This design was run with modified .lib files in place of the original ASAP7 PDK's. Gate delays, capacitances and power were changed (see the excerpt below), so these are not the results of the original ASAP7. The PDK's .lef, .gds and wire RC files are unchanged.

### config.mk
export PLATFORM = asap7
export DESIGN_NAME = p20_parallax_scroll_flat
export DESIGN_NICKNAME = d
export VERILOG_FILES = /design/src/rtl/p20_parallax_scroll_if.sv /design/src/rtl/p20_parallax_scroll.sv /design/src/flat_wrapper.sv
export SDC_FILE = /design/constraint.sdc
export NUM_CORES = 1
export LEC_CHECK = 0
export BUFFER_PORTS_ARGS = -buffer_cell BUFx2_ASAP7_75t_R
export CAP_MARGIN = 20
export CORE_MARGIN = 2
export CORE_UTILIZATION = 45
export CORNER = WC
export DETAILED_ROUTE_END_ITERATION = 6
export PLACE_DENSITY = 0.68
export SLEW_MARGIN = 20
export SYNTH_ARGS = -nofsm -noshare
export SYNTH_HDL_FRONTEND = slang
export SYNTH_SLANG_ARGS = --single-unit
export TNS_END_PERCENT = 20
export WC_NLDM_LIB_FILES = /design/modified/asap7sc7p5t_AO_RVT_SS_nldm_211120.lib /design/modified/asap7sc7p5t_INVBUF_RVT_SS_nldm_220122.lib /design/modified/asap7sc7p5t_OA_RVT_SS_nldm_211120.lib /design/modified/asap7sc7p5t_SIMPLE_RVT_SS_nldm_211120.lib /design/modified/asap7sc7p5t_SEQ_RVT_SS_nldm_220123.lib
### constraint.sdc
# times in ps, capacitances in fF
create_clock -name clk -period 1170 [get_ports clk]
set_clock_uncertainty 15 [all_clocks]
set_input_delay 175.5 -clock clk [delete_from_list [all_inputs] [get_ports clk]]
set_output_delay 175.5 -clock clk [all_outputs]
set_load 2 [all_outputs]
### src/rtl/p20_parallax_scroll_if.sv
// Controller/renderer bundle for the parallax scroll-timing generator.
// The master side drives halt and speed/step settings; the slave side returns positions and timing.
interface p20_parallax_scroll_if #(
    parameter int unsigned LAYERS = 3,
    parameter int unsigned POS_W  = 11
);
    logic                      halt;
    logic [7:0]                speed_change;
    logic [7:0]                move_amt;
    logic [LAYERS*POS_W-1:0]   pos;
    logic [23:0]               speed;
    logic                      tick;
    logic [15:0]               distance;

    modport master (
        output halt, speed_change, move_amt,
        input  pos, speed, tick, distance
    );

    modport slave (
        input  halt, speed_change, move_amt,
        output pos, speed, tick, distance
    );
endinterface

### src/rtl/p20_parallax_scroll.sv
// Multi-layer parallax scroll engine: shared accelerating tick timer, per-layer wrapped positions, distance counter.
// Macro P20_SCROLL_ACCEL_EN enables the tick-period speed-up; when undefined the period stays at INITIAL_TICK.
module p20_parallax_scroll #(
    parameter int unsigned LAYERS       = 3,
    parameter int unsigned POS_W        = 11,
    parameter int unsigned CTR_W        = 18,
    parameter int unsigned INITIAL_TICK = 250000,
    parameter int unsigned MIN_TICK     = 50000,
    parameter int unsigned WRAP         = 1280
) (
    input  logic clk,
    input  logic sys_rst,
    input  logic game_rst,
    p20_parallax_scroll_if.slave bus
);
    localparam int unsigned SUM_W  = POS_W + 1;
    localparam int unsigned DIST_W = 16;

    logic                rst_c;
    logic                tick_evt_c;
    logic [CTR_W-1:0]    cnt_q, cnt_d;
    logic [CTR_W-1:0]    period_c;
    logic                tick_q, tick_d;
    logic [DIST_W-1:0]   dist_q, dist_d;
    logic [POS_W-1:0]    pos_q [LAYERS];
    logic [POS_W-1:0]    pos_d [LAYERS];

    assign rst_c      = sys_rst | game_rst;
    assign tick_evt_c = !bus.halt && (cnt_q >= period_c);

`ifdef P20_SCROLL_ACCEL_EN
    logic [CTR_W-1:0] period_q, period_d;
    logic [CTR_W:0]   period_diff_c;

    assign period_c      = period_q;
    assign period_diff_c = {1'b0, period_q} - (CTR_W+1)'(bus.speed_change);

    // Borrow out of the wide subtraction means the result went negative.
    always_comb begin
        period_d = period_q;
        if (tick_evt_c) begin
            if (period_diff_c[CTR_W] || (period_diff_c < (CTR_W+1)'(MIN_TICK)))
                period_d = CTR_W'(MIN_TICK);
            else
                period_d = period_diff_c[CTR_W-1:0];
        end
    end

    always_ff @(posedge clk) begin
        if (rst_c) period_q <= CTR_W'(INITIAL_TICK);
        else       period_q <= period_d;
    end
`else
    logic [7:0] unused_speed_change;

    assign period_c            = CTR_W'(INITIAL_TICK);
    assign unused_speed_change = bus.speed_change;
`endif

    // Counter, tick pulse and saturating distance.
    always_comb begin
        cnt_d  = cnt_q;
        tick_d = 1'b0;
        dist_d = dist_q;
        if (!bus.halt) begin
            if (tick_evt_c) begin
                cnt_d  = '0;
                tick_d = 1'b1;
                if (dist_q != {DIST_W{1'b1}})
                    dist_d = dist_q + DIST_W'(1);
            end else begin
                cnt_d = cnt_q + CTR_W'(1);
            end
        end
    end

    // Each layer steps by move_amt >> l; one subtraction wraps because steps never exceed WRAP.
    for (genvar l = 0; l < LAYERS; l++) begin : g_layer
        logic [SUM_W-1:0] step_c;
        logic [SUM_W-1:0] sum_c;

        if (l < 8) begin : g_step
            assign step_c = SUM_W'(bus.move_amt >> l);
        end else begin : g_nostep
            assign step_c = '0;
        end

        assign sum_c = {1'b0, pos_q[l]} + step_c;

        always_comb begin
            pos_d[l] = pos_q[l];
            if (tick_evt_c) begin
                if (sum_c >= SUM_W'(WRAP))
                    pos_d[l] = POS_W'(sum_c - SUM_W'(WRAP));
                else
                    pos_d[l] = sum_c[POS_W-1:0];
            end
        end

        always_ff @(posedge clk) begin
            if (rst_c) pos_q[l] <= '0;
            else       pos_q[l] <= pos_d[l];
        end

        assign bus.pos[l*POS_W +: POS_W] = pos_q[l];
    end

    always_ff @(posedge clk) begin
        if (rst_c) begin
            cnt_q  <= '0;
            tick_q <= 1'b0;
            dist_q <= '0;
        end else begin
            cnt_q  <= cnt_d;
            tick_q <= tick_d;
            dist_q <= dist_d;
        end
    end

    assign bus.tick     = tick_q;
    assign bus.distance = dist_q;
    assign bus.speed    = 24'(period_c);
endmodule

### src/flat_wrapper.sv
// flat-port wrapper written by rule: the top's interface ports become plain ports
module p20_parallax_scroll_flat 
#(
    parameter int unsigned LAYERS       = 3,
    parameter int unsigned POS_W        = 11,
    parameter int unsigned CTR_W        = 18,
    parameter int unsigned INITIAL_TICK = 250000,
    parameter int unsigned MIN_TICK     = 50000,
    parameter int unsigned WRAP         = 1280
)
  (clk, sys_rst, game_rst, bus_halt, bus_speed_change, bus_move_amt, bus_pos, bus_speed, bus_tick, bus_distance);
  p20_parallax_scroll_if #(.LAYERS(LAYERS), .POS_W(POS_W)) bus_i ();
  input  logic clk;
  input  logic sys_rst;
  input  logic game_rst;
  input wire logic [$bits(bus_i.halt)-1:0] bus_halt;
  input wire logic [$bits(bus_i.speed_change)-1:0] bus_speed_change;
  input wire logic [$bits(bus_i.move_amt)-1:0] bus_move_amt;
  output wire logic [$bits(bus_i.pos)-1:0] bus_pos;
  output wire logic [$bits(bus_i.speed)-1:0] bus_speed;
  output wire logic [$bits(bus_i.tick)-1:0] bus_tick;
  output wire logic [$bits(bus_i.distance)-1:0] bus_distance;
  assign bus_i.halt = bus_halt;
  assign bus_i.speed_change = bus_speed_change;
  assign bus_i.move_amt = bus_move_amt;
  assign bus_pos = bus_i.pos;
  assign bus_speed = bus_i.speed;
  assign bus_tick = bus_i.tick;
  assign bus_distance = bus_i.distance;
  p20_parallax_scroll #(.LAYERS(LAYERS), .POS_W(POS_W), .CTR_W(CTR_W), .INITIAL_TICK(INITIAL_TICK), .MIN_TICK(MIN_TICK), .WRAP(WRAP)) u_core (.clk(clk), .sys_rst(sys_rst), .game_rst(game_rst), .bus(bus_i));
endmodule
### asap7_excerpts/config.mk
# Some lines of asap7/config.mk
# The design's config.mk overrides what is set with ?=.
export DONT_USE_CELLS          = *x1p*_ASAP7* *xp*_ASAP7*
export DONT_USE_CELLS          += SDF* ICG*
export MIN_ROUTING_LAYER       ?= M2
export MIN_CLK_ROUTING_LAYER   ?= M4
export MAX_ROUTING_LAYER       ?= M7
### asap7_excerpts/tech.lef
# Some lines of asap7/lef/asap7_tech_1x_201209.lef
LAYER M2
  TYPE ROUTING ;
  DIRECTION HORIZONTAL ;
  WIDTH 0.018 ;
  PITCH 0.045 0.036 ;
END M2
LAYER M3
  TYPE ROUTING ;
  DIRECTION VERTICAL ;
  PITCH 0.036 ;
  WIDTH 0.018 ;
END M3
LAYER M4
  TYPE ROUTING ;
  DIRECTION HORIZONTAL ;
  PITCH 0.048 ;
  WIDTH 0.024 ;
END M4
LAYER M5
  TYPE ROUTING ;
  DIRECTION VERTICAL ;
  PITCH 0.048 ;
  WIDTH 0.024 ;
END M5
LAYER M6
  TYPE ROUTING ;
  DIRECTION HORIZONTAL ;
  PITCH 0.064 ;
  WIDTH 0.032 ;
END M6
LAYER M7
  TYPE ROUTING ;
  DIRECTION VERTICAL ;
  PITCH 0.064 ;
  WIDTH 0.032 ;
  TYPE ROUTING ;
  DIRECTION VERTICAL ;
END M7
# Some lines of asap7/lef/asap7sc7p5t_28_R_1x_220121a.lef
SITE asap7sc7p5t
  CLASS CORE ;
  SIZE 0.054 BY 0.270 ;
END asap7sc7p5t
### asap7_excerpts/setRC.tcl
# Some lines of asap7/setRC.tcl
# kohm/um and fF/um, for estimates until the routed wires are extracted.
set_layer_rc -layer M2 -resistance 4.62311E-02 -capacitance 1.84542E-01
set_layer_rc -layer M3 -resistance 3.63251E-02 -capacitance 1.53955E-01
set_layer_rc -layer M4 -resistance 2.03083E-02 -capacitance 1.89434E-01
set_layer_rc -layer M5 -resistance 1.93005E-02 -capacitance 1.71593E-01
set_layer_rc -layer M6 -resistance 1.18619E-02 -capacitance 1.76146E-01
set_layer_rc -layer M7 -resistance 1.25311E-02 -capacitance 1.47030E-01
set_wire_rc -signal -resistance 3.23151E-02 -capacitance 1.73323E-01
set_wire_rc -clock -resistance 5.13971E-02 -capacitance 1.44549E-01
### asap7_excerpts/modified/cells.lib
/* modified .lib: these are not the original PDK's values */
/* Excerpt of the modified library that the flow read. Cells: for some kinds of gate, the type with
   the most instances after synthesis of run 1. Some cells of the worst setup path after synthesis
   of run 1 are included. Delay tables are given for some arcs of that path, cut to the rows and
   columns near its slews and loads. Of an arc's conditions, only those that set its delay on the
   path are kept. Further tables are examples, with their first few index points only. All files
   have the units and conditions of the first. Everything else is left out. */
/* /design/modified/asap7sc7p5t_AO_RVT_SS_nldm_211120.lib (modified) */
library (asap7sc7p5t_AO_RVT_SS_nldm_211120) {
  delay_model : table_lookup;
  capacitive_load_unit (1,ff);
  leakage_power_unit : "1pW";
  time_unit : "1ps";
  voltage_unit : "1V";
  input_threshold_pct_fall : 50;
  input_threshold_pct_rise : 50;
  nom_voltage : 0.63;
  output_threshold_pct_fall : 50;
  output_threshold_pct_rise : 50;
  slew_lower_threshold_pct_fall : 10;
  slew_lower_threshold_pct_rise : 10;
  slew_upper_threshold_pct_fall : 90;
  slew_upper_threshold_pct_rise : 90;
  lu_table_template (delay_template_7x7_x1) {
    variable_1 : input_net_transition;
    variable_2 : total_output_net_capacitance;
  }
  cell (AOI21x1_ASAP7_75t_R) {
    area : 0.11664;
    leakage_power () {
      value : 1266.14;
    }
    pin (Y) {
      direction : output;
      function : "(!A1 * !B) + (!A2 * !B)";
      max_capacitance : 23.04;
      timing () {
        related_pin : "A1";
        timing_sense : negative_unate;
        timing_type : combinational;
        cell_rise (delay_template_7x7_x1) {
          index_1 ("5, 10, 20");
          index_2 ("0.36, 0.72");
          values ( \
            "12.1649, 14.6477", \
            "13.3657, 15.8666", \
            "15.6382, 18.2612" \
          );
        }
      }
    }
    pin (A1) {
      direction : input;
      capacitance : 0.905916;
    }
    pin (A2) {
      direction : input;
      capacitance : 0.77911;
    }
    pin (B) {
      direction : input;
      capacitance : 0.938388;
    }
  }
}
/* /design/modified/asap7sc7p5t_INVBUF_RVT_SS_nldm_220122.lib (modified) */
library (asap7sc7p5t_INVBUF_RVT_SS_nldm_211120) {
  lu_table_template (delay_template_7x7_x1) {
    variable_1 : input_net_transition;
    variable_2 : total_output_net_capacitance;
  }
  power_lut_template (power_template_7x7_x1) {
    variable_1 : input_transition_time;
    variable_2 : total_output_net_capacitance;
  }
  cell (BUFx2_ASAP7_75t_R) {
    area : 0.0729;
    leakage_power () {
      value : 1659.59;
    }
    pin (Y) {
      direction : output;
      function : "A";
      max_capacitance : 92.16;
      timing () {
        related_pin : "A";
        timing_sense : positive_unate;
        timing_type : combinational;
        cell_rise (delay_template_7x7_x1) {
          index_1 ("5, 10, 20");
          index_2 ("1.44, 2.88");
          values ( \
            "16.1087, 19.6052", \
            "17.3608, 20.8729", \
            "19.732, 23.2125" \
          );
        }
      }
      internal_power () {
        related_pin : "A";
        rise_power (power_template_7x7_x1) {
          index_1 ("5, 10");
          index_2 ("1.44, 2.88");
          values ( \
            "0.132826, 0.138876", \
            "0.13099, 0.136837" \
          );
        }
      }
    }
    pin (A) {
      direction : input;
      capacitance : 0.56728;
    }
  }
  cell (INVx1_ASAP7_75t_R) {
    area : 0.04374;
    leakage_power () {
      value : 608.156;
    }
    pin (Y) {
      direction : output;
      function : "!A";
      max_capacitance : 46.08;
      timing () {
        related_pin : "A";
        timing_sense : negative_unate;
        timing_type : combinational;
        cell_rise (delay_template_7x7_x1) {
          index_1 ("5, 10, 20");
          index_2 ("0.72, 1.44, 2.88");
          values ( \
            "6.65714, 9.79761, 15.9987", \
            "7.84269, 11.0048, 17.213", \
            "10.1907, 13.4193, 19.6415" \
          );
        }
      }
    }
    pin (A) {
      direction : input;
      capacitance : 0.526677;
    }
  }
}
/* /design/modified/asap7sc7p5t_OA_RVT_SS_nldm_211120.lib (modified) */
library (asap7sc7p5t_OA_RVT_SS_nldm_211120) {
  lu_table_template (delay_template_7x7_x1) {
    variable_1 : input_net_transition;
    variable_2 : total_output_net_capacitance;
  }
  cell (OA21x2_ASAP7_75t_R) {
    area : 0.10206;
    leakage_power () {
      value : 1547.32;
    }
    pin (Y) {
      direction : output;
      function : "(A1 * B) + (A2 * B)";
      max_capacitance : 92.16;
      timing () {
        related_pin : "A1";
        timing_sense : positive_unate;
        timing_type : combinational;
        cell_rise (delay_template_7x7_x1) {
          index_1 ("5, 10");
          index_2 ("1.44, 2.88, 5.76");
          values ( \
            "30.4993, 36.3595, 46.5879", \
            "32.0457, 37.914, 48.1457" \
          );
        }
      }
    }
    pin (A1) {
      direction : input;
      capacitance : 0.569436;
    }
    pin (A2) {
      direction : input;
      capacitance : 0.602646;
    }
    pin (B) {
      direction : input;
      capacitance : 0.590085;
    }
  }
}
/* /design/modified/asap7sc7p5t_SIMPLE_RVT_SS_nldm_211120.lib (modified) */
library (asap7sc7p5t_SIMPLE_RVT_SS_nldm_211120) {
  lu_table_template (delay_template_7x7_x1) {
    variable_1 : input_net_transition;
    variable_2 : total_output_net_capacitance;
  }
  power_lut_template (power_template_7x7_x1) {
    variable_1 : input_transition_time;
    variable_2 : total_output_net_capacitance;
  }
  cell (AND2x2_ASAP7_75t_R) {
    area : 0.08748;
    pin (Y) {
      direction : output;
      function : "(A * B)";
      max_capacitance : 92.16;
      timing () {
        related_pin : "B";
        timing_sense : positive_unate;
        timing_type : combinational;
        cell_rise (delay_template_7x7_x1) {
          index_1 ("10, 20");
          index_2 ("1.44, 2.88, 5.76");
          values ( \
            "27.5672, 32.8516, 42.1332", \
            "30.562, 35.8319, 45.1459" \
          );
        }
      }
    }
    pin (A) {
      direction : input;
      capacitance : 0.398271;
    }
    pin (B) {
      direction : input;
      capacitance : 0.436445;
    }
  }
  cell (AND3x1_ASAP7_75t_R) {
    area : 0.08748;
    leakage_power () {
      value : 1311.79;
    }
    pin (Y) {
      direction : output;
      function : "(A * B * C)";
      max_capacitance : 46.08;
      internal_power () {
        related_pin : "C";
        rise_power (power_template_7x7_x1) {
          index_1 ("5, 10");
          index_2 ("0.72, 1.44, 2.88");
          values ( \
            "0.0710785, 0.0737198, 0.0764357", \
            "0.0693822, 0.0719648, 0.0746779" \
          );
        }
      }
    }
    pin (A) {
      direction : input;
      capacitance : 0.488315;
    }
    pin (B) {
      direction : input;
      capacitance : 0.454908;
    }
    pin (C) {
      direction : input;
      capacitance : 0.454205;
    }
  }
  cell (MAJx2_ASAP7_75t_R) {
    area : 0.13122;
    leakage_power () {
      value : 1210.79;
    }
    pin (Y) {
      direction : output;
      function : "(A * B) + (A * C) + (B * C)";
      max_capacitance : 92.16;
      timing () {
        related_pin : "A";
        timing_sense : positive_unate;
        timing_type : combinational;
        cell_rise (delay_template_7x7_x1) {
          index_1 ("5, 10, 20");
          index_2 ("1.44, 2.88");
          values ( \
            "29.4903, 34.9675", \
            "30.9089, 36.3709", \
            "33.8822, 39.3322" \
          );
        }
      }
    }
    pin (A) {
      direction : input;
      capacitance : 0.678174;
    }
    pin (B) {
      direction : input;
      capacitance : 1.2764;
    }
    pin (C) {
      direction : input;
      capacitance : 1.0768;
    }
  }
  cell (NAND2x1_ASAP7_75t_R) {
    area : 0.08748;
    leakage_power () {
      value : 571.144;
    }
    pin (Y) {
      direction : output;
      function : "(!A) + (!B)";
      max_capacitance : 46.08;
      timing () {
        related_pin : "A";
        timing_sense : negative_unate;
        timing_type : combinational;
        cell_rise (delay_template_7x7_x1) {
          index_1 ("5, 10");
          index_2 ("0.72, 1.44, 2.88");
          values ( \
            "8.15195, 10.7368, 15.7976", \
            "9.04738, 11.6544, 16.7363" \
          );
        }
      }
    }
    pin (A) {
      direction : input;
      capacitance : 1.14687;
    }
    pin (B) {
      direction : input;
      capacitance : 1.14631;
    }
  }
  cell (NOR2x1_ASAP7_75t_R) {
    area : 0.08748;
    leakage_power () {
      value : 906.195;
    }
    pin (Y) {
      direction : output;
      function : "(!A * !B)";
      max_capacitance : 46.08;
      timing () {
        related_pin : "A";
        timing_sense : negative_unate;
        timing_type : combinational;
        cell_rise (delay_template_7x7_x1) {
          index_1 ("5, 10, 20");
          index_2 ("0.72, 1.44");
          values ( \
            "9.34295, 12.4585", \
            "10.4365, 13.5751", \
            "12.3295, 15.4916" \
          );
        }
      }
    }
    pin (A) {
      direction : input;
      capacitance : 1.04363;
    }
    pin (B) {
      direction : input;
      capacitance : 1.06078;
    }
  }
  cell (OR3x1_ASAP7_75t_R) {
    area : 0.08748;
    leakage_power () {
      value : 624.905;
    }
    pin (Y) {
      direction : output;
      function : "(A) + (B) + (C)";
      max_capacitance : 46.08;
      timing () {
        related_pin : "C";
        timing_sense : positive_unate;
        timing_type : combinational;
        cell_fall (delay_template_7x7_x1) {
          index_1 ("20, 40");
          index_2 ("2.88, 5.76");
          values ( \
            "48.6714, 61.056", \
            "51.5788, 63.9939" \
          );
        }
      }
    }
    pin (A) {
      direction : input;
      capacitance : 0.576638;
    }
    pin (B) {
      direction : input;
      capacitance : 0.536448;
    }
    pin (C) {
      direction : input;
      capacitance : 0.536995;
    }
  }
  cell (OR4x2_ASAP7_75t_R) {
    area : 0.11664;
    pin (Y) {
      direction : output;
      function : "(A) + (B) + (C) + (D)";
      max_capacitance : 92.16;
      timing () {
        related_pin : "A";
        timing_sense : positive_unate;
        timing_type : combinational;
        cell_fall (delay_template_7x7_x1) {
          index_1 ("5, 10");
          index_2 ("1.44, 2.88, 5.76, 11.52");
          values ( \
            "51.2222, 57.1006, 66.2391, 80.8488", \
            "51.6766, 57.5431, 66.6765, 81.3" \
          );
        }
      }
      timing () {
        related_pin : "D";
        timing_sense : positive_unate;
        timing_type : combinational;
        cell_fall (delay_template_7x7_x1) {
          index_1 ("20, 40");
          index_2 ("1.44, 2.88, 5.76");
          values ( \
            "58.7818, 64.649, 73.791", \
            "61.2842, 67.1453, 76.2919" \
          );
        }
      }
    }
    pin (A) {
      direction : input;
      capacitance : 0.580025;
    }
    pin (B) {
      direction : input;
      capacitance : 0.533156;
    }
    pin (C) {
      direction : input;
      capacitance : 0.530666;
    }
    pin (D) {
      direction : input;
      capacitance : 0.549449;
    }
  }
  cell (TIEHIx1_ASAP7_75t_R) {
    area : 0.04374;
    leakage_power () {
      value : 0.620686;
    }
    pin (H) {
      direction : output;
      function : "1";
    }
  }
  cell (XNOR2x2_ASAP7_75t_R) {
    area : 0.16038;
    leakage_power () {
      value : 3050.36;
    }
    pin (Y) {
      direction : output;
      function : "(A * B) + (!A * !B)";
      max_capacitance : 92.16;
    }
    pin (A) {
      direction : input;
      capacitance : 0.965344;
    }
    pin (B) {
      direction : input;
      capacitance : 0.918906;
    }
  }
  cell (XOR2x2_ASAP7_75t_R) {
    area : 0.16038;
    pin (Y) {
      direction : output;
      function : "(A * !B) + (!A * B)";
      max_capacitance : 92.16;
      timing () {
        related_pin : "B";
        timing_sense : negative_unate;
        timing_type : combinational;
        when : "A";
        cell_rise (delay_template_7x7_x1) {
          index_1 ("20, 40, 80");
          index_2 ("1.44, 2.88");
          values ( \
            "49.5613, 55.1256", \
            "55.738, 61.2869", \
            "64.9493, 70.4843" \
          );
        }
      }
    }
    pin (A) {
      direction : input;
      capacitance : 0.906563;
    }
    pin (B) {
      direction : input;
      capacitance : 0.964237;
    }
  }
}
/* /design/modified/asap7sc7p5t_SEQ_RVT_SS_nldm_220123.lib (modified) */
library (asap7sc7p5t_SEQ_RVT_SS_nldm_220123) {
  lu_table_template (delay_template_7x7) {
    variable_1 : input_net_transition;
    variable_2 : total_output_net_capacitance;
  }
  power_lut_template (passive_power_template_7x1) {
    variable_1 : input_transition_time;
  }
  cell (DFFHQNx1_ASAP7_75t_R) {
    area : 0.2916;
    leakage_power () {
      value : 1825.98;
    }
    pin (QN) {
      direction : output;
      function : "IQN";
      max_capacitance : 46.08;
      timing () {
        related_pin : "CLK";
        timing_sense : non_unate;
        timing_type : rising_edge;
        cell_rise (delay_template_7x7) {
          index_1 ("5, 10, 20");
          index_2 ("0.72, 1.44, 2.88");
          values ( \
            "64.071, 71.1773, 82.8135", \
            "65.7515, 72.8529, 84.4947", \
            "69.1741, 76.271, 87.9083" \
          );
        }
      }
    }
    pin (CLK) {
      direction : input;
      capacitance : 0.424306;
      internal_power () {
        when : "(!D * !QN)";
        fall_power (passive_power_template_7x1) {
          index_1 ("5, 10, 20");
          values ( \
            "0.379094, 0.377327, 0.373886" \
          );
        }
      }
    }
    pin (D) {
      direction : input;
      capacitance : 0.49849;
    }
    ff (IQN,IQNN) {
      clocked_on : "CLK";
      next_state : "!D";
    }
  }
}
Results with the modified .lib:
# Cells and area after synthesis of run 1, for the excerpt's cell types
[synth_cell_usage] lib_cell="DFFHQNx1" n=68 total_area_um2=19.829
[synth_cell_usage] lib_cell="INVx1" n=64 total_area_um2=2.799
[synth_cell_usage] lib_cell="BUFx2" n=49 total_area_um2=3.572
[synth_cell_usage] lib_cell="AND3x1" n=44 total_area_um2=3.849
[synth_cell_usage] lib_cell="AND2x2" n=34 total_area_um2=2.974
[synth_cell_usage] lib_cell="NAND2x1" n=30 total_area_um2=2.624
[synth_cell_usage] lib_cell="OR3x1" n=29 total_area_um2=2.537
[synth_cell_usage] lib_cell="XNOR2x2" n=21 total_area_um2=3.368
[synth_cell_usage] lib_cell="OA21x2" n=19 total_area_um2=1.939
[synth_cell_usage] lib_cell="AOI21x1" n=17 total_area_um2=1.983
[synth_cell_usage] lib_cell="MAJx2" n=13 total_area_um2=1.706
[synth_cell_usage] lib_cell="NOR2x1" n=11 total_area_um2=0.962
[synth_cell_usage] lib_cell="XOR2x2" n=7 total_area_um2=1.123
[synth_cell_usage] lib_cell="OR4x2" n=3 total_area_um2=0.350
[synth_cell_usage] lib_cell="TIEHIx1" n=1 total_area_um2=0.044
[synth_cell_usage] lib_cell="types not in the excerpt (23)" n=118 total_area_um2=14.667
[synth_cell_usage] lib_cell="all cells" n=528 total_area_um2=64.327

# Worst setup path after synthesis of run 1, arc by arc
# No wires, ideal clock.
[synth_path_start] path_type="input -> register" port_arrival_ps=175.5
[synth_arcs] lib_cell="OR4x2" arc="A -> Y" edge_in_out="fall -> fall" input_transition_ps=0.0 fanout=5 load_cap_fF=3.46 cell_delay_ps=58.5 t_out_ps=234.0
[synth_arcs] lib_cell="OR4x2" arc="D -> Y" edge_in_out="fall -> fall" input_transition_ps=31.2 fanout=5 load_cap_fF=3.46 cell_delay_ps=67.9 t_out_ps=301.9
[synth_arcs] lib_cell="OR4x2" arc="D -> Y" edge_in_out="fall -> fall" input_transition_ps=31.3 fanout=4 load_cap_fF=2.64 cell_delay_ps=65.1 t_out_ps=367.0
[synth_arcs] lib_cell="OR3x1" arc="C -> Y" edge_in_out="fall -> fall" input_transition_ps=27.9 fanout=4 load_cap_fF=2.91 cell_delay_ps=49.9 t_out_ps=416.9
[synth_arcs] lib_cell="OR3x1" arc="C -> Y" edge_in_out="fall -> fall" input_transition_ps=32.4 fanout=4 load_cap_fF=2.91 cell_delay_ps=50.6 t_out_ps=467.5
[synth_arcs] lib_cell="OR3x1" arc="C -> Y" edge_in_out="fall -> fall" input_transition_ps=32.5 fanout=4 load_cap_fF=2.91 cell_delay_ps=50.6 t_out_ps=518.1
[synth_arcs] lib_cell="XOR2x2" arc="B -> Y" edge_in_out="fall -> rise" input_transition_ps=32.6 fanout=1 load_cap_fF=0.44 cell_delay_ps=49.6 t_out_ps=567.7
[synth_arcs] lib_cell="AND2x2" arc="B -> Y" edge_in_out="rise -> rise" input_transition_ps=12.7 fanout=1 load_cap_fF=0.50 cell_delay_ps=24.9 t_out_ps=592.6
[synth_path_end] t_arrival_ps=592.6 t_required_ps=1129.2 slack_ps=536.6

Results with the modified .lib:
==> flow_metrics.env, run 1 <==
export IMPL_status="completed"
export IMPL_grtUsageTotal_pct=6.26
export IMPL_rr_worst_depth=8
export IMPL_cts_root_buffer="BUFx4"
export IMPL_slowest_delay_ps=69
export IMPL_avgViaCountPerCell=7.09
export IMPL_grt_max_degree=48
export IMPL_clock_sinks=68
export IMPL_ys_top_cells_by_area="DFFHQNx1 31%, AND3x1 6.0%, BUFx2 5.6%, XNOR2x2 5.2%, AND2x2 4.6%"
export IMPL_worst_setup_path_end_kind="flop"
export IMPL_ir_drop_uv=488
export IMPL_setup_viol=0
export IMPL_n_antenna_cell=0
export IMPL_finalHoldViolCount=0
export IMPL_tightest_slew_ps=168
export IMPL_overflow=0
export IMPL_h_tree_depth=3
export IMPL_layout_min_cycle_time_ps=610
export IMPL_m2_length_um=508
export IMPL_clk_latency_ps=58
export IMPL_hpwl_um=991
export IMPL_fmax_mhz=1640
export IMPL_ys_types=38
export IMPL_cts_tree="built"
export IMPL_grt_pass1_vias=4387
export IMPL_synth_area_um2=64.3
export IMPL_crit_cells=9
export IMPL_dieArea_um2=255
export IMPL_dr_total_vias=4715
export IMPL_numCtsBuffers=9
export IMPL_timing_slew_headroom_pct=47.4
export IMPL_start_util_pct=46.6
export IMPL_cts_setup_buffers=0
export IMPL_cts_repair_resized=0
export IMPL_drive_gt1_share_pct=34.7
export IMPL_port_buffers=61
export IMPL_cp_top_family="simple AND/OR/NAND/NOR gates"
export IMPL_yosysWarnings=1
export IMPL_layout_commonest_cell="DFFHQNx1"
export IMPL_worstSetupPathType="primary input to flop"
export IMPL_synth_top_area_cell="DFFHQNx1"
export IMPL_required_ps=1195
export IMPL_path_cells="BUFx2 -> OR4x2 -> OR4x2 -> OR4x2 -> OR3x1 -> OR3x1 -> OR3x1 -> XOR2x2 -> AND2x2"
export IMPL_final_max_slew_viol_count=0
export IMPL_syn_area_per_cell_um2=0.122
export IMPL_final_cell_mix="68 x DFFHQNx1, 67 x INVx1, 62 x BUFx2, 44 x AND3x1, 34 x AND2x2"
export IMPL_grt_pass1_wl_mm=2.07
export IMPL_synthToLayoutAreaGrowth_pct=9.34
export IMPL_die_w_um=16.0
export IMPL_route_detailed_drc=0
export IMPL_ys_ff_latch=68
export IMPL_leakage_nw=686
export IMPL_finalWeightedCongestion=0.538
export IMPL_pin_count=94
export IMPL_synth_top_cell_area_share_pct=30.8
export IMPL_dr_first_iter_drc_count=175
export IMPL_crit_slowest_cell="OR4x2"
export IMPL_dr_pass1_iters=4
export IMPL_core_area_um2=138
export IMPL_dieHeight_um=16.0
export IMPL_rows=43
export IMPL_rsz0062_at_grt="false"
export IMPL_path_buf_inv=1
export IMPL_arrival_ps=635
export IMPL_finalNetCount=598
export IMPL_setup_tns_ps=0
export IMPL_cts_buffer_depth=2
export IMPL_min_path_type="flop to flop"
export IMPL_p_per_area_nw_per_um2=1250
export IMPL_synth_cells=528
export IMPL_ys_flop_type="DFFHQNx1"
export IMPL_drt_wl_total_mm=1.31
export IMPL_ctsHoldBuffers=0
export IMPL_worstSetupStartpointType="primary input"
export IMPL_cp_max_fo=5
export IMPL_ys_seq_area_share_pct=30.8
export IMPL_clk_pin_slew_worst_paths_ps=21
export IMPL_wl_per_cell_um=1.97
export IMPL_wl_m3_um=617
export IMPL_wl_m4_um=132
export IMPL_ant_nets=0
export IMPL_async_reset_ff_share_pct=0
export IMPL_max_cap_viol_count=0
export IMPL_holdWs_ps=55.4
export IMPL_whs_path_depth=1
export IMPL_finalCritPeriodShare_pct=52.1
[through the flow]
stage                     area [um2]  setup WS (ps)  std cells  util (%)   power, W
after floorplan                 65.3            537        550         -  0.0000547
after global placement          68.8            499        650      49.9  0.0000547
after detailed placement        68.8            494        650      49.9  0.0000547
after CTS                       70.3            563        665      51.0  0.0000882
after global routing            70.3            554        665      51.0  0.0000905
final                           70.3            560        665      51.0  0.0000876
[report_power, final]
| group | switching, W | leakage (nW) | total (W) | internal (W) |
|---|---|---|---|---|
| logic | 0.00000478 | 566 | 0.00000748 | 0.00000213 |
| registers | 0.0000000728 | 98.7 | 0.0000459 | 0.0000457 |
| clock network | 0.0000181 | 21.5 | 0.0000342 | 0.0000161 |
| total | 0.0000229 | 686 | 0.0000876 | 0.0000640 |
[cell usage after synthesis (2+ instances only)]
cell,count
AO32x1,2
XNOR2x2,21
DFFHQNx1,68
AO31x2,2
XOR2x2,7
OR2x2,10
OR3x1,29
FAx1,3
AND5x1,7
AO22x1,4
OA21x2,19
OA211x2,14
BUFx2,49
AND4x1,7
NOR2x1,11
OR5x1,10
AO21x1,11
AOI221x1,7
NOR3x1,2
OR4x2,3
OAI21x1,18
AND3x1,44
NAND2x1,30
AND2x2,34
AO221x1,6
AOI21x1,17
OR4x1,6
MAJx2,13
INVx1,64
OAI22x1,2
[area by class of cell]
cell class | count | area, um2
clock inverters | 4 | 0.204
well taps | 86 | 2.51
inverters | 64 | 2.80
clock buffers | 11 | 1.30
tie cells | 24 | 1.05
fillers | 757 | 67.6
repair buffers | 63 | 4.61
multi-input cells | 345 | 38.0
flip-flops and latches | 68 | 19.8
[metal layers]
layer	GRT usage (%)	share of wire [%]
M2	13.6	39
M7	0	0
M4	2.14	10
M5	2.46	4.0
M6	0	0
M3	12.3	47
[registers in the layout, indices dropped and copies added, names as in the netlist]
signal	count
u_core.pos_q	33
u_core.bus.tick	1
u_core.cnt_q	18
u_core.bus.distance	16
[cell families after synthesis]
| logic type | synth area share, % |
|---|---|
| other cells | 0.136 |
| buf+inv | 9.90 |
| compound gates | 20.4 |
| flops | 30.8 |
| xor+xnor | 6.98 |
| simple gates | 28.1 |
| fa+ha+maj | 3.60 |
[final timing paths]
check | from | end | slack [ps]
max | bus_halt | u_core.cnt_q[15]$_SDFFE_PP0N_ | 560
min | u_core.cnt_q[17]$_SDFFE_PP0N_ | u_core.cnt_q[17]$_SDFFE_PP0N_ | 55
max reg2reg | u_core.cnt_q[0]$_SDFFE_PP0N_ | u_core.cnt_q[15]$_SDFFE_PP0N_ | 601
min reg2reg | u_core.cnt_q[17]$_SDFFE_PP0N_ | u_core.cnt_q[17]$_SDFFE_PP0N_ | 55
Power figures use the tool's default switching activity.
==> run 2, diff against run 1 <==
==> constraint.sdc (replaced) <==
# times in ps, capacitances in fF
create_clock -name clk -period 610 [get_ports clk]
set_clock_uncertainty 15 [all_clocks]
set_input_delay 91.5 -clock clk [delete_from_list [all_inputs] [get_ports clk]]
set_output_delay 91.5 -clock clk [all_outputs]
set_load 2 [all_outputs]
Results with the modified .lib:
==> run 2 against run 1 <==
Sequential cell count stayed put; routed wire length is 1.2% higher; final area is 0.54% higher; worst setup slack worse by 510 ps; first-iteration DRC count is 31% lower.
==> flow_metrics.env, run 2 (synthesis gave the netlist of run 1 again) <==
export IMPL_status="completed"
export IMPL_cts_repair_resized=0
export IMPL_dr_pass1_iters=3
export IMPL_synthToLayoutAreaGrowth_pct=9.93
export IMPL_clk_latency_ps=60
export IMPL_largest_register="u_core.pos_q"
export IMPL_drt_wl_total_mm=1.33
export IMPL_dieHeight_um=16.0
export IMPL_avgViaCountPerCell=7.07
export IMPL_dr_first_iter_drc_count=120
export IMPL_hpwl_um=993
export IMPL_n_fill_cell=771
export IMPL_m2_length_um=521
export IMPL_cts_tree="built"
export IMPL_tightest_slew_ps=205
export IMPL_wl_per_cell_um=1.98
export IMPL_grt_max_degree=47
export IMPL_final_cell_mix="68 x DFFHQNx1, 67 x BUFx2, 66 x INVx1, 44 x AND3x1, 34 x AND2x2"
export IMPL_port_buffers=61
export IMPL_layout_commonest_cell="DFFHQNx1"
export IMPL_cts_root_buffer="BUFx4"
export IMPL_wl_m4_um=130
export IMPL_worstSetupPathType="flop to flop"
export IMPL_rows=43
export IMPL_ctsHoldBuffers=0
export IMPL_ant_nets=0
export IMPL_dieArea_um2=255
export IMPL_final_max_slew_viol_count=0
export IMPL_overflow=0
export IMPL_ir_drop_uv=1190
export IMPL_setup_tns_ps=0
export IMPL_fin_util_pct=51.3
export IMPL_p_per_area_nw_per_um2=2400
export IMPL_clk_pin_slew_worst_paths_ps=22
export IMPL_fmax_mhz=1790
export IMPL_die_w_um=16.0
export IMPL_finalCritPeriodShare_pct=91.5
export IMPL_cts_setup_buffers=0
export IMPL_wl_m3_um=615
export IMPL_cts_buffer_depth=2
export IMPL_grtUsageTotal_pct=6.41
export IMPL_finalWeightedCongestion=0.552
export IMPL_dp_cells=654
export IMPL_timing_slew_headroom_pct=36.1
export IMPL_arrival_ps=589
export IMPL_grt_pass1_vias=4443
export IMPL_numCtsBuffers=9
export IMPL_post_route_worst_setup_slack_ps=51.8
export IMPL_final_cells=670
export IMPL_slowest_delay_ps=94
export IMPL_dr_total_vias=4737
export IMPL_drive_gt1_share_pct=35.4
export IMPL_pin_count=94
export IMPL_worst_setup_path_end_kind="flop"
export IMPL_core_area_um2=138
export IMPL_h_tree_depth=3
export IMPL_holdWs_ps=52.4
export IMPL_min_path_type="primary input to flop"
export IMPL_finalNetCount=602
export IMPL_route_detailed_drc=0
export IMPL_start_util_pct=46.6
export IMPL_finalHoldViolCount=0
export IMPL_setup_viol=0
export IMPL_path_cells="OR4x2 -> OR4x2 -> OR4x2 -> OR3x1 -> OR3x1 -> OR3x1 -> XOR2x2 -> AND2x2"
export IMPL_grt_pass1_wl_mm=2.11
export IMPL_pre_cts_slack_ps=30.4
export IMPL_worstSetupStartpointType="flop"
export IMPL_clock_sinks=68
export IMPL_max_cap_viol_count=0
export IMPL_leakage_nw=691
export IMPL_crit_slowest_cell="DFFHQNx1"
export IMPL_layout_min_cycle_time_ps=558
export IMPL_cp_max_fo=5
export IMPL_n_antenna_cell=0
export IMPL_required_ps=640
export IMPL_largest_register_ffs=33
export IMPL_rsz0062_at_grt="false"
[run 2: critical path: cells and delay by family (launching register included)]
| family | cells | cell delay, ps |
|---|---|---|
| AND/OR/NAND/NOR | 7 | 380 |
| flip-flops | 1 | 94 |
| XOR/XNOR | 1 | 52 |
[run 2: power breakdown]
| group | switching [W] | internal [W] | total [W] | leakage [nW] |
|---|---|---|---|---|
| sequential | 0.000000142 | 0.0000876 | 0.0000879 | 98.7 |
| combinational | 0.00000920 | 0.00000421 | 0.0000140 | 569 |
| clock | 0.0000368 | 0.0000311 | 0.0000679 | 22.8 |
| total | 0.0000461 | 0.000123 | 0.000170 | 691 |
[run 2: worst paths after layout]
| check | start | to | slack, ps | depth (start not counted) |
|---|---|---|---|---|
| max reg2reg | u_core.cnt_q[0]$_SDFFE_PP0N_ | u_core.cnt_q[15]$_SDFFE_PP0N_ | 52 | 8 |
| max | u_core.cnt_q[0]$_SDFFE_PP0N_ | u_core.cnt_q[15]$_SDFFE_PP0N_ | 52 | 8 |
| min reg2reg | u_core.cnt_q[17]$_SDFFE_PP0N_ | u_core.cnt_q[17]$_SDFFE_PP0N_ | 59 | 1 |
| min | bus_halt | u_core.cnt_q[1]$_SDFFE_PP0N_ | 52 | 3 |
[run 2: cell type report]
class,count,area (um2),share of cell area (%)
clock inverter,5,0.335,0.474
timing repair buffer,67,4.88,6.91
tie,24,1.05,1.48
multi-input combinational,345,38.0,53.8
clock buffer,11,1.27,1.79
tap,86,2.51,3.55
inverter,64,2.80,3.96
sequential,68,19.8,28.0
[run 2: per-stage QoR]
| stage | instance area (um2) | total power [W] |
|---|---|---|
| 3_5_place_dp | 69.1 | 0.000105 |
| 4_1_cts | 70.7 | 0.000172 |
| 6_report | 70.7 | 0.000170 |
| 5_1_grt | 70.7 | 0.000176 |
| 2_1_floorplan | 65.3 | 0.000104 |
| 3_3_place_gp | 69.1 | 0.000104 |
[run 2: routing by layer]
layer  global-route usage [%]  up-vias  share of wire (%)
M2                       13.9     2537                 39
M7                          0        -                  0
M5                       2.68        0                4.4
M4                       2.34       56                9.8
M6                          0        0                  0
M1                          -     1880                  -
M3                       12.4      264                 46
==> run 3, diff against run 2 <==
--- a/config.mk
+++ b/config.mk
@@ -12,6 +12,7 @@
 export CORNER = WC
 export DETAILED_ROUTE_END_ITERATION = 6
 export PLACE_DENSITY = 0.68
+export SKIP_LAST_GASP = 1
 export SLEW_MARGIN = 20
 export SYNTH_ARGS = -nofsm -noshare
 export SYNTH_HDL_FRONTEND = slang
==> constraint.sdc (replaced) <==
# times in ps, capacitances in fF
create_clock -name clk -period 673 [get_ports clk]
set_clock_uncertainty 15 [all_clocks]
set_input_delay 100.95 -clock clk [delete_from_list [all_inputs] [get_ports clk]]
set_output_delay 100.95 -clock clk [all_outputs]
set_load 2 [all_outputs]
Results with the modified .lib:
==> run 3 against run 2 <==
Critical path depth is the same; clock power shrank 4.3%; register-to-register slack gained 49 ps; sequential power shrank 9.3%; sequential cell count is the same; hold slack gained 8.2 ps; die area is the same; combinational power shrank 10%.
==> flow_metrics.env, run 3 (synthesis gave the netlist of run 1 again) <==
export IMPL_layout_commonest_cell="DFFHQNx1"
export IMPL_h_tree_depth=3
export IMPL_layout_min_cycle_time_ps=572
export IMPL_numCtsBuffers=9
export IMPL_rows=43
export IMPL_clk_latency_ps=60
export IMPL_dr_pass1_iters=2
export IMPL_arrival_ps=601
export IMPL_grt_max_degree=47
export IMPL_tightest_slew_ps=198
export IMPL_drive_gt1_share_pct=35.3
export IMPL_wl_per_cell_um=1.97
export IMPL_intPower_w=0.000115
export IMPL_clock_power_share_pct=41.3
export IMPL_dieHeight_um=16.0
export IMPL_grtUsagem3_pct=11.9
export IMPL_finalNetCount=599
export IMPL_ant_nets=0
export IMPL_port_buffers=61
export IMPL_slowest_delay_ps=94
export IMPL_cts_buffer_depth=2
export IMPL_clk_pin_slew_worst_paths_ps=22
export IMPL_min_path_type="flop to flop"
export IMPL_setup_tns_ps=0
export IMPL_cts_root_buffer="BUFx4"
export IMPL_dieArea_um2=255
export IMPL_m2_length_um=523
export IMPL_cp_max_fo=5
export IMPL_clock_sinks=68
export IMPL_ctsHoldBuffers=0
export IMPL_cts_tree="built"
export IMPL_final_cell_mix="68 x DFFHQNx1, 65 x INVx1, 64 x BUFx2, 44 x AND3x1, 34 x AND2x2"
export IMPL_rr_worst_depth=8
export IMPL_avgViaCountPerCell=7.11
export IMPL_crit_cells=8
export IMPL_worstSetupPathType="flop to flop"
export IMPL_pre_cts_slack_ps=72.4
export IMPL_start_util_pct=46.6
export IMPL_largest_register_ffs=33
export IMPL_final_max_slew_viol_count=0
export IMPL_setup_viol=0
export IMPL_fmax_mhz=1750
export IMPL_finalWeightedCongestion=0.554
export IMPL_post_route_worst_setup_slack_ps=101
export IMPL_combPwrFrac_pct=8.0
export IMPL_fin_util_pct=51.2
export IMPL_grt_pass1_vias=4269
export IMPL_worst_setup_path_end_kind="flop"
export IMPL_wl_m3_um=615
export IMPL_route_detailed_drc=0
export IMPL_p_per_area_nw_per_um2=2230
export IMPL_busiest_layer="M2"
export IMPL_overflow=0
export IMPL_core_area_um2=138
export IMPL_final_cells=667
export IMPL_ir_drop_uv=1200
export IMPL_gr_usage_m4_pct=2.27
export IMPL_max_cap_viol_count=0
export IMPL_required_ps=702
export IMPL_regArea_um2=19.8
export IMPL_synthToLayoutAreaGrowth_pct=9.77
export IMPL_dr_total_vias=4742
export IMPL_whs_path_depth=1
export IMPL_cp_top_family="simple AND/OR/NAND/NOR gates"
export IMPL_dr_first_iter_drc_count=108
export IMPL_largest_register="u_core.pos_q"
export IMPL_holdWs_ps=60.6
export IMPL_p_seq_share_pct=50.7
export IMPL_finalCritPeriodShare_pct=85.0
export IMPL_crit_slowest_cell="DFFHQNx1"
export IMPL_grt_pass1_wl_mm=2.04
export IMPL_leakage_nw=690
export IMPL_pin_count=94
export IMPL_status="completed"
export IMPL_sw_frac_of_total_pct=26.6
export IMPL_drt_wl_total_mm=1.31
export IMPL_wl_m4_um=121
export IMPL_n_antenna_cell=0
export IMPL_n_fill_cell=744
export IMPL_multi_input_area_um2=38.0
export IMPL_grtUsageTotal_pct=6.23
export IMPL_hpwl_um=991
export IMPL_path_buf_inv=0
export IMPL_finalHoldViolCount=0
export IMPL_cts_setup_buffers=0
export IMPL_path_cells="OR4x2 -> OR4x2 -> OR4x2 -> OR3x1 -> OR3x1 -> OR3x1 -> XOR2x2 -> AND2x2"
export IMPL_die_w_um=16.0
export IMPL_cts_repair_resized=0
export IMPL_timing_slew_headroom_pct=38.1
export IMPL_grt_m2_usage_pct=13.7
export IMPL_rsz0062_at_grt="false"
export IMPL_worstSetupStartpointType="flop"
export IMPL_power_net_switching_w=0.0000419
export IMPL_dp_cells=651
run 3: cell types whose count changed in the layout (fill, tap and decap cells not counted):
cell / previous run / this run
BUFx2: 67 / 64
BUFx8: 2 / 3
INVx1: 66 / 65
INVx4: 0 / 1
INVx5: 1 / 0
run 3: path summary, 6_finish.rpt:
| kind | start | end | slack, ps |
|---|---|---|---|
| min reg2reg | u_core.cnt_q[17]$_SDFFE_PP0N_ | u_core.cnt_q[17]$_SDFFE_PP0N_ | 61 |
| max | u_core.cnt_q[0]$_SDFFE_PP0N_ | u_core.cnt_q[15]$_SDFFE_PP0N_ | 101 |
| max reg2reg | u_core.cnt_q[0]$_SDFFE_PP0N_ | u_core.cnt_q[15]$_SDFFE_PP0N_ | 101 |
| min | u_core.cnt_q[17]$_SDFFE_PP0N_ | u_core.cnt_q[17]$_SDFFE_PP0N_ | 61 |
run 3: power groups by stage:
stage	combinational, W	sequential (W)	clock [W]
6_report	0.0000126	0.0000797	0.0000650
4_1_cts	0.0000125	0.0000796	0.0000661
2_1_floorplan	0.0000125	0.0000822	0
5_1_grt	0.0000133	0.0000796	0.0000695
3_3_place_gp	0.0000123	0.0000823	0
3_5_place_dp	0.0000125	0.0000823	0
run 3: final cells by class:
class | instances | share of cell area, %
clock buffer | 12 | 2.04
clock inverter | 4 | 0.392
inverter | 64 | 3.96
multi-input combinational | 345 | 53.9
sequential | 68 | 28.1
tap | 86 | 3.55
tie | 24 | 1.49
timing repair buffer | 64 | 6.61
run 3: per-stage QoR:
step / total power, W / area (um2)
CTS: 0.000158 / 70.6
detailed placement: 0.0000947 / 68.9
global placement: 0.0000946 / 68.9
floorplan: 0.0000947 / 65.3
global route: 0.000162 / 70.6
finish: 0.000157 / 70.6
run 3: routing by layer:
metal | vias up | share of wire [%]
M7 | - | 0
M3 | 269 | 47
M5 | 0 | 4.1
M6 | 0 | 0
M1 | 1874 | -
M2 | 2545 | 40
M4 | 54 | 9.2
run 3: worst reg2reg max path: cells and delay by family (launching register included):
family                    cells  stage delay [ps]
and+or+nand+nor               7              396
DFF                           1               94
xor gates and xnor gates      1               52
